`src/rtl/pipeline_hazard_ctrl.sv`:
```
// Stall/flush sequencer: mispredict flush, load-use bubble, mul/div hold.
// Optional HAZARD_PERF_EN adds saturating perf counters.
module pipeline_hazard_ctrl #(
  parameter int MD_TIMEOUT = 32,
  parameter int CNT_W      = 6
) (
  input  logic       clk,
  input  logic       rst_n,
  input  logic [4:0] id_rs,
  input  logic [4:0] id_rt,
  input  logic       id_uses_rs,
  input  logic       id_uses_rt,
  input  logic       ex_mem_read,
  input  logic [4:0] ex_rt,
  input  logic       predict_fail,
  input  logic       md_start,
  input  logic       md_done,
  output logic       pc_en,
  output logic       if_id_en,
  output logic       load_use,
  output logic       if_id_flush,
  output logic       id_ex_flush,
  output logic       md_busy,
`ifdef HAZARD_PERF_EN
  output logic [31:0] perf_lu,
  output logic [31:0] perf_flush,
  output logic [31:0] perf_md,
`endif
  output logic       md_timeout
);

  typedef enum logic [1:0] {
    RUN     = 2'd0,
    MD_WAIT = 2'd1
  } state_t;

  state_t           state_q, state_d;
  logic [CNT_W-1:0] md_cnt_q, md_cnt_d;
  logic             md_to_q, md_to_d;
  logic             lu_hit;
  logic             cnt_last;
  logic             lu_stall;

  assign lu_hit = ex_mem_read & (ex_rt != 5'd0) &
                  ((id_uses_rs & (id_rs == ex_rt)) |
                   (id_uses_rt & (id_rt == ex_rt)));

  assign cnt_last = (md_cnt_q == CNT_W'(MD_TIMEOUT - 1));

  // a load-use bubble is only taken in RUN and loses to a flush
  assign lu_stall = (state_q == RUN) & lu_hit & ~predict_fail;

  assign md_timeout = md_to_q & rst_n;

  // state, counter and timeout pulse registers
  always_ff @(posedge clk) begin
    if (!rst_n) begin
      state_q  <= RUN;
      md_cnt_q <= '0;
      md_to_q  <= 1'b0;
    end else begin
      state_q  <= state_d;
      md_cnt_q <= md_cnt_d;
      md_to_q  <= md_to_d;
    end
  end

  // next state and stall/flush outputs
  always_comb begin
    state_d     = state_q;
    md_cnt_d    = md_cnt_q;
    md_to_d     = 1'b0;
    pc_en       = 1'b0;
    if_id_en    = 1'b0;
    load_use    = 1'b0;
    if_id_flush = 1'b0;
    id_ex_flush = 1'b0;
    md_busy     = 1'b0;
    unique case (state_q)
      RUN: begin
        md_cnt_d = '0;
        if (predict_fail) begin
          pc_en       = 1'b1;
          if_id_en    = 1'b1;
          if_id_flush = 1'b1;
          id_ex_flush = 1'b1;
        end else begin
          if (lu_hit) begin
            load_use    = 1'b1;
            id_ex_flush = 1'b1;
          end else begin
            pc_en    = 1'b1;
            if_id_en = 1'b1;
          end
          if (md_start) begin
            state_d = MD_WAIT;
          end
        end
      end
      MD_WAIT: begin
        md_busy  = 1'b1;
        md_cnt_d = md_cnt_q + 1'b1;
        if (predict_fail) begin
          pc_en       = 1'b1;
          if_id_en    = 1'b1;
          if_id_flush = 1'b1;
          id_ex_flush = 1'b1;
        end else begin
          load_use    = 1'b1;
          id_ex_flush = 1'b1;
        end
        if (md_done) begin
          state_d  = RUN;
          md_cnt_d = '0;
        end else if (cnt_last) begin
          state_d  = RUN;
          md_cnt_d = '0;
          md_to_d  = 1'b1;
        end
      end
      default: begin
        state_d  = RUN;
        md_cnt_d = '0;
      end
    endcase
    if (!rst_n) begin
      pc_en       = 1'b0;
      if_id_en    = 1'b0;
      load_use    = 1'b0;
      if_id_flush = 1'b0;
      id_ex_flush = 1'b0;
      md_busy     = 1'b0;
    end
  end

`ifdef HAZARD_PERF_EN
  // saturating event counters
  always_ff @(posedge clk) begin
    if (!rst_n) begin
      perf_lu    <= '0;
      perf_flush <= '0;
      perf_md    <= '0;
    end else begin
      if (lu_stall && perf_lu != '1)
        perf_lu <= perf_lu + 32'd1;
      if (predict_fail && perf_flush != '1)
        perf_flush <= perf_flush + 32'd1;
      if (state_q == MD_WAIT && perf_md != '1)
        perf_md <= perf_md + 32'd1;
    end
  end
`else
  logic unused_lu;
  assign unused_lu = lu_stall;
`endif

endmodule

```
`config.mk`:
```
export PLATFORM = ihp-sg13g2
export DESIGN_NAME = pipeline_hazard_ctrl
export DESIGN_NICKNAME = d
export VERILOG_FILES = /design/src/rtl/pipeline_hazard_ctrl.sv
export SDC_FILE = /design/constraint.sdc
export NUM_CORES = 1
export LEC_CHECK = 0
export BUFFER_PORTS_ARGS = -buffer_cell sg13g2_buf_2
export CAP_MARGIN = 25
export CORE_AREA = 20 20 83 86
export DETAILED_ROUTE_END_ITERATION = 6
export DIE_AREA = 0 0 103 106
export SLEW_MARGIN = 10
export SYNTH_ARGS = -nofsm -noshare
export SYNTH_HDL_FRONTEND = slang
export SYNTH_SLANG_ARGS = --single-unit
```
`constraint.sdc`:
```
create_clock -name clk -period 1.2 [get_ports clk]
set_input_delay 0.06 -clock clk [delete_from_list [all_inputs] [get_ports clk]]
set_output_delay 0.06 -clock clk [all_outputs]
set_load 0.01 [all_outputs]
```
`ihp-sg13g2_excerpts/config.mk`:
```
# From ihp-sg13g2/config.mk (excerpt)
# The design's config.mk overrides what is set with ?=.
export DONT_USE_CELLS += \
sg13g2_lgcp_1 \
sg13g2_sighold \
sg13g2_slgcp_1 \
sg13g2_dfrbp_2
export CORE_MARGIN ?= 17.5
export PLACE_DENSITY ?= 0.65
export MIN_ROUTING_LAYER    ?= Metal2
export MAX_ROUTING_LAYER    ?= Metal5
```
`ihp-sg13g2_excerpts/tech.lef`:
```
# From ihp-sg13g2/lef/sg13g2_tech.lef (excerpt)
LAYER Metal2
  TYPE ROUTING ;
  DIRECTION VERTICAL ;
  PITCH 0.48 ;
  WIDTH 0.20 ;
END Metal2
LAYER Metal3
  TYPE ROUTING ;
  DIRECTION HORIZONTAL ;
  PITCH 0.42 ;
  WIDTH 0.20 ;
END Metal3
LAYER Metal4
  TYPE ROUTING ;
  DIRECTION VERTICAL ;
  PITCH 0.48 ;
  WIDTH 0.20 ;
END Metal4
LAYER Metal5
  TYPE ROUTING ;
  DIRECTION HORIZONTAL ;
  PITCH 0.42 ;
  WIDTH 0.20 ;
END Metal5
# From ihp-sg13g2/lef/sg13g2_stdcell.lef (excerpt)
SITE CoreSite
  CLASS CORE ;
  SIZE 0.48 BY 3.78 ;
END CoreSite
```
`ihp-sg13g2_excerpts/setRC.tcl`:
```
# From ihp-sg13g2/setRC.tcl (excerpt)
# kohm/um and pF/um, for estimates until the routed wires are extracted.
set_layer_rc -layer Metal2 -resistance 2.53519E-03 -capacitance 1.69121E-04
set_layer_rc -layer Metal3 -resistance 1.54329E-03 -capacitance 1.82832E-04
set_layer_rc -layer Metal4 -resistance 6.31424E-04 -capacitance 1.66454E-04
set_layer_rc -layer Metal5 -resistance 6.84051E-04 -capacitance 8.57431E-05
set_wire_rc -signal -resistance 2.07259E-03 -capacitance 1.73072E-04
set_wire_rc -clock -resistance 2.48603E-03 -capacitance 1.44812E-04
```
`ihp-sg13g2_excerpts/cells.lib`:
```
/* An excerpt, not the whole library; the values are those that the flow read. Cells: for some kinds
   of gate, the type with the most total area after synthesis (run 1). It also covers part of the
   worst setup path after synthesis (run 1). Some of that path's arcs have their delay table, with
   only the index points near the path's slews and loads. Other cells, attributes and tables are
   omitted. */
/* ihp-sg13g2/lib/sg13g2_stdcell_typ_1p20V_25C.lib */
library (sg13g2_stdcell_typ_1p20V_25C) {
  delay_model : table_lookup;
  capacitive_load_unit (1,pf);
  leakage_power_unit : "1pW";
  time_unit : "1ns";
  voltage_unit : "1V";
  input_threshold_pct_fall : 50;
  input_threshold_pct_rise : 50;
  nom_temperature : 25;
  nom_voltage : 1.2;
  output_threshold_pct_fall : 50;
  output_threshold_pct_rise : 50;
  slew_lower_threshold_pct_fall : 20;
  slew_lower_threshold_pct_rise : 20;
  slew_upper_threshold_pct_fall : 80;
  slew_upper_threshold_pct_rise : 80;
  operating_conditions (sg13g2_stdcell_typ_1p20V_25C) {
    process : 1;
    temperature : 25;
    voltage : 1.2;
  }
  lu_table_template (TIMING_DELAY_7x7ds1) {
    variable_1 : input_net_transition;
    variable_2 : total_output_net_capacitance;
  }
  cell (sg13g2_and2_1) {
    area : 9.072;
    cell_leakage_power : 137.61;
    pin (X) {
      direction : "output";
      function : "(A*B)";
      timing () {
        related_pin : "A";
        timing_sense : positive_unate;
        timing_type : combinational;
        cell_rise (TIMING_DELAY_7x7ds1) {
          index_1 ("0.0186, 0.0966");
          index_2 ("0.001, 0.0234");
          values ( \
            "0.0662975, 0.135082", \
            "0.0984872, 0.168245" \
          );
        }
      }
    }
    pin (A) {
      direction : "input";
      capacitance : 0.00254256;
    }
    pin (B) {
      direction : "input";
      capacitance : 0.00253612;
    }
  }
  cell (sg13g2_dfrbpq_1) {
    area : 48.9888;
    cell_leakage_power : 510.516;
    pin (Q) {
      direction : "output";
      function : "IQ";
      timing () {
        related_pin : "CLK";
        timing_sense : non_unate;
        timing_type : rising_edge;
        cell_rise (TIMING_DELAY_7x7ds1) {
          index_1 ("0.0186, 0.0966");
          index_2 ("0.001, 0.0234");
          values ( \
            "0.156312, 0.221556", \
            "0.193883, 0.259702" \
          );
        }
      }
    }
    pin (CLK) {
      direction : "input";
      capacitance : 0.00276968;
    }
    pin (D) {
      direction : "input";
      capacitance : 0.00141962;
    }
    pin (RESET_B) {
      direction : "input";
      capacitance : 0.00508666;
    }
    ff (IQ,IQN) {
      clear : "RESET_B'";
      clocked_on : "CLK";
      next_state : "D";
    }
  }
  cell (sg13g2_nand2_1) {
    area : 7.2576;
    pin (Y) {
      direction : "output";
      function : "!(A*B)";
      timing () {
        related_pin : "A";
        timing_sense : negative_unate;
        timing_type : combinational;
        cell_fall (TIMING_DELAY_7x7ds1) {
          index_1 ("0.0966, 0.174");
          index_2 ("0.001, 0.0234, 0.039");
          values ( \
            "0.0529312, 0.165599, 0.230177", \
            "0.0657727, 0.201198, 0.27019" \
          );
        }
      }
    }
    pin (A) {
      direction : "input";
      capacitance : 0.00288593;
    }
    pin (B) {
      direction : "input";
      capacitance : 0.00297812;
    }
  }
  cell (sg13g2_nand4_1) {
    area : 10.8864;
    pin (Y) {
      direction : "output";
      function : "!(A*B*C*D)";
      timing () {
        related_pin : "D";
        timing_sense : negative_unate;
        timing_type : combinational;
        cell_fall (TIMING_DELAY_7x7ds1) {
          index_1 ("0.0186, 0.0966");
          index_2 ("0.001, 0.0234");
          values ( \
            "0.0829563, 0.26089", \
            "0.108794, 0.289985" \
          );
        }
      }
    }
    pin (A) {
      direction : "input";
      capacitance : 0.00287103;
    }
    pin (B) {
      direction : "input";
      capacitance : 0.00301034;
    }
    pin (C) {
      direction : "input";
      capacitance : 0.00302907;
    }
    pin (D) {
      direction : "input";
      capacitance : 0.00299934;
    }
  }
  cell (sg13g2_nor2_1) {
    area : 7.2576;
    cell_leakage_power : 82.9235;
    pin (Y) {
      direction : "output";
      function : "!(A+B)";
    }
    pin (A) {
      direction : "input";
      capacitance : 0.00304068;
    }
    pin (B) {
      direction : "input";
      capacitance : 0.00291906;
    }
  }
  cell (sg13g2_o21ai_1) {
    area : 9.072;
    cell_leakage_power : 126.64;
    pin (Y) {
      direction : "output";
      function : "!((A1+A2)*B1)";
      timing () {
        related_pin : "A2";
        timing_sense : negative_unate;
        timing_type : combinational;
        cell_rise (TIMING_DELAY_7x7ds1) {
          index_1 ("0.0966, 0.174");
          index_2 ("0.001, 0.0234");
          values ( \
            "0.0878974, 0.251992", \
            "0.108542, 0.286795" \
          );
        }
      }
    }
    pin (A1) {
      direction : "input";
      capacitance : 0.00337155;
    }
    pin (A2) {
      direction : "input";
      capacitance : 0.0033406;
    }
    pin (B1) {
      direction : "input";
      capacitance : 0.00320963;
    }
  }
  cell (sg13g2_xor2_1) {
    area : 14.5152;
    cell_leakage_power : 184.817;
    pin (X) {
      direction : "output";
      function : "(A^B)";
    }
    pin (A) {
      direction : "input";
      capacitance : 0.00574527;
    }
    pin (B) {
      direction : "input";
      capacitance : 0.00513561;
    }
  }
}
```
# ---- Cells and area after synthesis (run 1), for the excerpt's cell types
# lib_cell n total_area_um2
set synth_cell_usage {}
lappend synth_cell_usage {dfrbpq_1 8 391.9}
lappend synth_cell_usage {xor2_1 10 145.2}
lappend synth_cell_usage {nor2_1 8 58.1}
lappend synth_cell_usage {and2_1 5 45.4}
lappend synth_cell_usage {o21ai_1 3 27.2}
lappend synth_cell_usage {nand2_1 2 14.5}
lappend synth_cell_usage {nand4_1 1 10.9}
lappend synth_cell_usage {{types not in the excerpt (13)} 21 239.5}
lappend synth_cell_usage {total 58 932.6}

# ---- Slew, load and delay along the worst setup path after synthesis (run 1)
# OpenSTA, ideal clock, no wires.
dict set report synth_path_start {
  path_kind {register to register}
  launch_clk_at_ns 0.0000
}
# lib_cell arc edge_in_out input_slew_ns load_pF cell_delay_ns out_arrival_ns
set synth_path_arcs {}
lappend synth_path_arcs {dfrbpq_1 {CLK -> Q} {rise -> rise} 0.0000 0.0112 0.1770 0.1770}
lappend synth_path_arcs {and2_1 {A -> X} {rise -> rise} 0.0564 0.0144 0.1234 0.3004}
lappend synth_path_arcs {nand4_1 {D -> Y} {rise -> fall} 0.0712 0.0087 0.1620 0.4624}
lappend synth_path_arcs {o21ai_1 {A2 -> Y} {fall -> rise} 0.1356 0.0090 0.1591 0.6215}
lappend synth_path_arcs {nand2_1 {A -> Y} {rise -> fall} 0.1373 0.0014 0.0621 0.6836}
dict set report synth_capture {
  t_arrival_ns 0.6836
  t_required_ns 1.0740
  setup_slack_ns 0.3904
}

==> flow_summary.toml, run 1 <==
[yosys]
yosysWarnings = 1
synth_cell_type_count = 20
synth_top_area_share = 0.420
synth_compound_area_frac = 0.0642
ys_seq_area_frac = 0.420
synthSimpleGateAreaFrac = 0.265
synth-xor-area-share = 0.218
yosysMostFrequentCell = "xor2_1"
yosys-mux-area-fraction = 0
synth-main-ff-cell = "dfrbpq_1"
synthCells = 58
avgSynthCellArea_sq_um = 16.1
synth_area_leaders = "dfrbpq_1 (42%), xor2_1 (16%), nor2_1 (6.2%), xnor2_1 (6.2%), and2_1 (4.9%)"
netlist_area_sq_um = 933
synth_comb_area_leader = "simple AND/OR/NAND/NOR gates"
synthTopCellsByCount = "xor2_1 (10), dfrbpq_1 (8), nor2_1 (8), and2_1 (5), xnor2_1 (4)"
yosysTopAreaCell = "dfrbpq_1"
ys_ff_latch = 8

[critical_path]
cp-end-kind = "output pin"
slowest_stage = "o21ai_1"
path_cells = "buf_2 -> xor2_1 -> nor4_2 -> a22oi_1 -> o21ai_1 -> a21o_1 -> buf_2"
max_stage_delay_ps = 160
critical_path.startpoint = "ex_rt[1]"
crit_top_cell = "buf_2"
start_kind = "input pin"
crit_family = "compound AO/OA/AOI/OAI gates"
crit_required_ps = 1140
critPathMaxFanout = 3
cp.arrival_ps = 880
r2r-start = "md_cnt_q[0]"
crit_buf_inv = 2
path_class = "in -> out"

[min_path]
hp-class = "in -> reg"
hp-start = "md_start"

[die]
die_h_um = 106
fp.dieArea_sq_mm = 0.0109
die_width_um = 103
coreArea_sq_mm = 0.00377
row_count = 16
io_pins = 30
tap_cells = 0
start_util = 0.247

[detailed_routing]
wl_metal2_mm = 1.29
vias = 442
wl_metal3_um = 726
ant_nets = 0
vias_per_cell = 4.60
drt-total-wl_mm = 2.03
drtIter0Drc = 7
metal4_length_um = 13
wl_per_cell_um = 21.2
firstDrtPassIters = 4
drc = 0

[grt]
antenna_found_initial = 0
grt_max_degree = 6
grt_pass1_wl_mm = 3.02
grt_overflow = 0
grt_pass1_vias = 476
grt_use_total = 0.0267

[clocking]
htreeDepth = 1
cts_tree = "done"
cts_hold_buf = 0
clkTransAtPathRegs_ps = 50
ctsLongestPathBuffers = 2
cts_sinks = 8
cts_root_buf = "buf_2"
numCtsBuffers = 3
clk_latency_ps = 150
cts_resized = 0
cts_setup_buffers = 0

[flow_run]
drv_cap = 0

[power]
leakage_nw = 158
ir_drop_mv = 0.996
power_mw = 0.547
power_density_mw_per_mm2 = 432

[layout]
area_delta_synth_final_pct = 35.8
layout-drive-gt1-share = 0.365
fin_nets = 121
antenna_cells = 0

[placed_design]
place.gp.congestion = 0.549
dp.final_hpwl_mm = 1.81
io_buffer_count = 29

[outcome]
outcome = "complete, no violations"

[sta]
fin_skew_ps = 4.77
max_slew_margin = 0.937
period_share = 0.783
setup_violations = 0
hold_viol = 0
max_freq_ghz = 1.06
slew_violations = 0
min_period_ps = 940
worst_pin_slew_ps = 157
tns_ps = 0
drv_fanout = 0
rsz0062_at_grt = "no"
## registers in the layout (all words and copies together), names as in the netlist
name / cells
md_cnt_q: 6
md_to_q: 1
state_q: 1
## cells by family after synthesis
logic type | after synthesis
DFF | 8
AOI/OAI and AO/OA | 6
and+or+nand+nor | 25
buffers and inverters | 4
other | 1
xor gates and xnor gates | 14
## area by class of cell
cell class	count	area (sq um)
fill	264	2510
sequential	8	392
inverter	3	16.3
clock buffer	3	27.2
timing repair buffer	29	263
tie	8	58.1
multi-input combinational	45	510
## worst register-to-register path, stage by stage, from the launching register on
cell	delay, ps
dfrbpq_1	210
and2_1	150
nand4_1	190
o21ai_1	180
nor2_1	70
## worst paths after layout
check	endpoint	slack (ps)	cells past startpoint
max	id_ex_flush	260	7
min	state_q[0]	80	3
max reg2reg	md_cnt_q[2]	280	4
min reg2reg	md_to_q	280	1
## power by group
group          internal [mW]  switching (mW)  total [mW]
clock network         0.0494          0.0552       0.105
logic                 0.0427          0.0368      0.0795
registers              0.362        0.000769       0.363
## cells in the final DEF, fill, tap and decap left out, types with 2 or more instances in the layout
cell / n
xor2_1: 10
nand3_1: 2
dfrbpq_1: 8
nor3_1: 2
inv_1: 3
xnor2_1: 4
buf_2: 32
o21ai_1: 3
tiehi: 8
nand2_1: 2
nor2_1: 8
and2_1: 5
nor4_2: 2
## per-layer routing
layer | vias to the layer above | track usage | share of wire
Metal5 | - | 0 | 0
Metal4 | 0 | 0 | 0.0064
Metal3 | 4 | 0.0329 | 0.36
Metal2 | 173 | 0.0814 | 0.64
Metal1 | 265 | - | -
## through the flow
| step | instance area [sq um] | cells | hold WS (ps) | setup slack (ps) | util |
|---|---|---|---|---|---|
| 5_1_grt | 1270 | 96 | 90.5 | 184 | 0.336 |
| 3_3_place_gp | 1240 | 93 | 250 | 264 | 0.328 |
| 4_1_cts | 1270 | 96 | 84.6 | 246 | 0.336 |
| 2_1_floorplan | 983 | 65 | 167 | 390 | - |
| 6_report | 1270 | 96 | 81.3 | 260 | 0.336 |
| 3_5_place_dp | 1240 | 93 | 252 | 249 | 0.328 |
No activity file was read; power rests on OpenSTA's default activity.
==> run 2: changes to the inputs <==
clock period = 0.8 ns   (was 1.2 ns; I/O delays follow)
==> run 2 against run 1 <==
Compared with the run above: the flow now finishes with violations (negative setup slack); flip-flop and latch count did not move; wire length rose by 12%; core utilization rose by 3.3 points; sequential share of layout area fell by 2.7 points; critical path depth did not move; clock skew fell by 2.8 ps.
==> flow_summary.toml, run 2 (same netlist as run 1, synthesis figures left out) <==
[sta]
slew_violations = 0
worst_pin_slew_ps = 163
whs_ps = 66.1
period_share = 1.10
max_slew_margin = 0.935
fin_skew_ps = 1.93
max_freq_ghz = 1.14
layout_setup_ws_ps = -77.7
rsz0062_at_grt = "yes"
setup_violations = 4
drv_fanout = 0
min_period_ps = 878
hold_viol = 0
tns_ps = -244

[outcome]
violations = "negative setup slack"
outcome = "finished with violations"

[flow_run]
drv_cap = 0

[critical_path]
slowest_stage = "o21ai_1"
cp-end-kind = "output pin"
crit_required_ps = 760
r2r-start = "md_cnt_q[0]"
start_kind = "input pin"
max_stage_delay_ps = 160
path_cells = "buf_16 -> xor2_1 -> nor4_2 -> a22oi_1 -> o21ai_1 -> a21o_1 -> buf_2"
path_class = "in -> out"
cp.arrival_ps = 840
critPathMaxFanout = 3
critical_path.startpoint = "ex_rt[2]"
ff2ff_setup_slack_ps = 40

[power]
clockPowerShare = 0.186
ir_drop_mv = 3.23
sw_frac_of_total = 0.169
switchingPower_mw = 0.142
power_density_mw_per_mm2 = 604
pwr-share-comb = 0.166
power_mw = 0.840
leakage_nw = 155
seq_power_share = 0.648
p_int_mw = 0.698

[clocking]
cts_tree = "done"
cts_root_buf = "buf_2"
ctsLongestPathBuffers = 2
clk_latency_ps = 150
numCtsBuffers = 3
cts_sinks = 8
clkTransAtPathRegs_ps = 50
cts_hold_buf = 0
htreeDepth = 1

[placed_design]
dp_cells = 100
dp.final_hpwl_mm = 1.99
place.gp.congestion = 0.538
io_buffer_count = 29

[grt]
grt_pass1_vias = 531
grt_max_degree = 6
grt_pass1_wl_mm = 3.44
antenna_found_initial = 0
grt_overflow = 0
grt_use_total = 0.0302

[detailed_routing]
vias_per_cell = 4.70
ant_nets = 0
drtIter0Drc = 23
drt-total-wl_mm = 2.29
wl_per_cell_um = 22.0
drc = 0
firstDrtPassIters = 3
vias = 489

[die]
start_util = 0.247
fp.dieArea_sq_mm = 0.0109
die_h_um = 106
row_count = 16
coreArea_sq_mm = 0.00377
die_width_um = 103
tap_cells = 0
io_pins = 30

[layout]
reg_top3 = "md_cnt_q: 6 flops, md_to_q: 1 flops, state_q: 1 flops"
largest-register = "md_cnt_q"
fin_cells = 104
antenna_cells = 0
mostFrequentLayoutCell = "buf_2"
final_cell_mix = "buf_2 (29), xor2_1 (10)"
largest_reg_flops = 6
fin_nets = 129
layout-drive-gt1-share = 0.337
fill_cells = 253
post-route-util = 0.368
area_delta_synth_final_pct = 49.0

[min_path]
hp-start = "md_start"
hp-class = "in -> reg"
run 2: cell count changes in the layout (fill, tap and decap cells not counted), sizes merged:
cell / change
buf: +8
run 2: cell type report:
cell class / instances / area (sq um) / area share
Clock buffer: 3 / 27.2 / 0.0196
Inverter: 3 / 16.3 / 0.0117
Multi-Input combinational cell: 45 / 510 / 0.367
Sequential cell: 8 / 392 / 0.282
Tie cell: 8 / 58.1 / 0.0418
Timing Repair Buffer: 37 / 386 / 0.278
run 2: timing repair:
| action | CTS | global route |
|---|---|---|
| pin swaps | 9 | 5 |
| gates resized for setup | 4 | 0 |
| setup buffers | 0 | 1 |
| cloned | 0 | 0 |
| setup endpoints to repair | 4 | 8 |
run 2: per-stage QoR:
stage,worst slack (ps),area (sq um)
6_report,-77.7,1390
5_1_grt,-155,1390
4_1_cts,-84.1,1380
3_5_place_dp,-112,1290
3_3_place_gp,-75.8,1290
2_1_floorplan,11.2,983
run 2: path summary, 6_finish.rpt:
path | cells after the start | to
setup / recovery | 7 | id_ex_flush
hold reg to reg | 1 | md_to_q
hold / removal | 3 | state_q[0]
setup reg to reg | 4 | state_q[0]
run 2: worst max-delay path, delay by kind of cell:
kind | cells | cell delay [ps]
xor gates and xnor gates | 1 | 100
AOI/OAI and AO/OA | 3 | 410
buffers and inverters | 2 | 150
and+or+nand+nor | 1 | 150
run 2: power groups by stage:
stage | clock network, mW | registers, mW | logic [mW]
final | 0.156 | 0.544 | 0.139
after global routing | 0.174 | 0.543 | 0.152
after CTS | 0.162 | 0.544 | 0.139
after detailed placement | 0 | 0.552 | 0.124
after global placement | 0 | 0.552 | 0.121
after floorplan | 0 | 0.552 | 0.0585
run 2: metal layers:
metal | vias to the layer above | GRT usage | wire length, um
Metal1 | 282 | - | -
Metal2 | 207 | 0.0947 | 1500
Metal3 | 0 | 0.0352 | 785
Metal4 | 0 | 0 | 0
Metal5 | - | 0 | 0
==> run 3: changes to the inputs <==
clock period = 0.9 ns   (was 0.8 ns; I/O delays follow)
==> run 3 against run 2 <==
Compared with the run above: the run now ends clean; non-clock buffer count fell by 6; flip-flop and latch count did not move; final cell count fell by 5.8%; die area did not move; setup slack improved by 110 ps; via count fell by 2.0%; sequential power fell by 11%; wire length fell by 4.6%; register-to-register slack improved by 40 ps; cell area fell by 2.1%; total power fell by 11%; clock power fell by 12%; critical path type unchanged; highest routed layer is now Metal4.
==> flow_summary.toml, run 3 (same netlist as run 1, synthesis figures left out) <==
[sta]
hold_viol = 0
drv_fanout = 0
tns_ps = 0
fin_skew_ps = 0.994
worst_pin_slew_ps = 163
max_freq_ghz = 1.15
min_period_ps = 869
layout_setup_ws_ps = 30.8
slew_violations = 0
rsz0062_at_grt = "yes"
period_share = 0.966
max_slew_margin = 0.935
setup_violations = 0

[power]
pwr-share-comb = 0.166
leakage_nw = 157
clockPowerShare = 0.185
ir_drop_mv = 1.78
switchingPower_mw = 0.123
sw_frac_of_total = 0.166
p_int_mw = 0.622
power_density_mw_per_mm2 = 548
seq_power_share = 0.649
power_mw = 0.746

[critical_path]
cp.arrival_ps = 820
cp-end-kind = "output pin"
crit_required_ps = 850
critical_path.startpoint = "id_rs[2]"
ff2ff_path_depth = 5
r2r-start = "md_cnt_q[0]"
critPathMaxFanout = 3
start_kind = "input pin"
path_class = "in -> out"

[clocking]
clkTransAtPathRegs_ps = 50
cts_sinks = 8
cts_hold_buf = 0
htreeDepth = 1
cts_tree = "done"
numCtsBuffers = 3
cts_root_buf = "buf_2"
ctsLongestPathBuffers = 2
clk_latency_ps = 150

[detailed_routing]
drt-total-wl_mm = 2.18
vias = 479
metal4_length_um = 17
ant_nets = 0
vias_per_cell = 4.89
wl_metal3_um = 725
wl_metal2_mm = 1.44
drtIter0Drc = 10
wl_per_cell_um = 22.3
drc = 0
top_layer = "Metal4"
firstDrtPassIters = 2

[die]
row_count = 16
coreArea_sq_mm = 0.00377
fp.dieArea_sq_mm = 0.0109
tap_cells = 0
die_h_um = 106
die_width_um = 103
io_pins = 30
start_util = 0.247

[flow_run]
drv_cap = 0

[grt]
antenna_found_initial = 0
grt_max_degree = 6
grt_use_total = 0.0281
grt_overflow = 0
grt_pass1_wl_mm = 3.23
grt_pass1_vias = 532

[layout]
reg_top3 = "md_cnt_q: 6 flops, md_to_q: 1 flops, state_q: 1 flops"
largest-register = "md_cnt_q"
largest_reg_flops = 6
final_cell_mix = "buf_2 (28), xor2_1 (10), nor2_1 (8), dfrbpq_1 (8), tiehi (8)"
layout-drive-gt1-share = 0.357
fin_nets = 123
area_delta_synth_final_pct = 45.9
mostFrequentLayoutCell = "buf_2"
antenna_cells = 0

[min_path]
hp-class = "in -> reg"
holdPathStages = 3
hp-start = "md_start"

[placed_design]
io_buffer_count = 29
dp.final_hpwl_mm = 1.88
pre_cts_slack_ps = -7.34
place.gp.congestion = 0.540

[outcome]
outcome = "complete, no violations"
==> run 3: cell types whose count changed in the layout (fill, tap and decap cells not counted) <==
cell	delta
buf_1	-6
buf_2	-1
buf_8	+1
==> run 3: final timing paths <==
check           endpoint  slack [ps]
max          id_ex_flush          30
min           state_q[0]          70
max reg2reg  md_cnt_q[4]          80
min reg2reg  md_cnt_q[0]         280
==> run 3: timing repair <==
| item | in CTS | in global routing |
|---|---|---|
| resized for setup | 0 | 5 |
| pin swaps | 1 | 3 |
| cloned | 0 | 0 |
| endpoints found under the hold margin | 0 | 0 |
| endpoints found under the setup margin | 1 | 5 |
| setup buffers | 0 | 0 |
==> run 3: per-layer routing <==
metal	vias up	track usage
Metal4	0	0
Metal1	269	-
Metal2	206	0.0864
Metal3	4	0.0342
Metal5	-	0
==> run 3: worst max-delay path, stage by stage <==
cell and delay (ps):
buf_16 60, xor2_1 110, nor4_2 150, a22oi_1 90
o21ai_1 150, a21o_1 140, buf_2 80
==> run 3: per-stage QoR <==
stage	utilization	hold WS, ps	instances	cell area (sq um)
after global placement	0.332	226	95	1250
final	0.361	68.7	98	1360
after detailed placement	0.332	233	95	1250
after floorplan	-	152	65	983
after CTS	0.339	67.6	98	1280
after global routing	0.361	62.6	98	1360
==> run 3: final cells by class <==
cell class	instances	area, sq um
Clock buffer	3	27.2
Tie cell	8	58.1
Inverter	3	16.3
Multi-Input combinational cell	45	510
Fill cell	256	2410
Sequential cell	8	392
Timing Repair Buffer	31	357
==> run 3: power groups by stage <==
stage	logic, mW	registers (mW)	clock network, mW
2_1_floorplan	0.0520	0.491	0
3_3_place_gp	0.105	0.491	0
3_5_place_dp	0.107	0.491	0
4_1_cts	0.107	0.484	0.146
5_1_grt	0.134	0.483	0.161
6_report	0.123	0.484	0.138
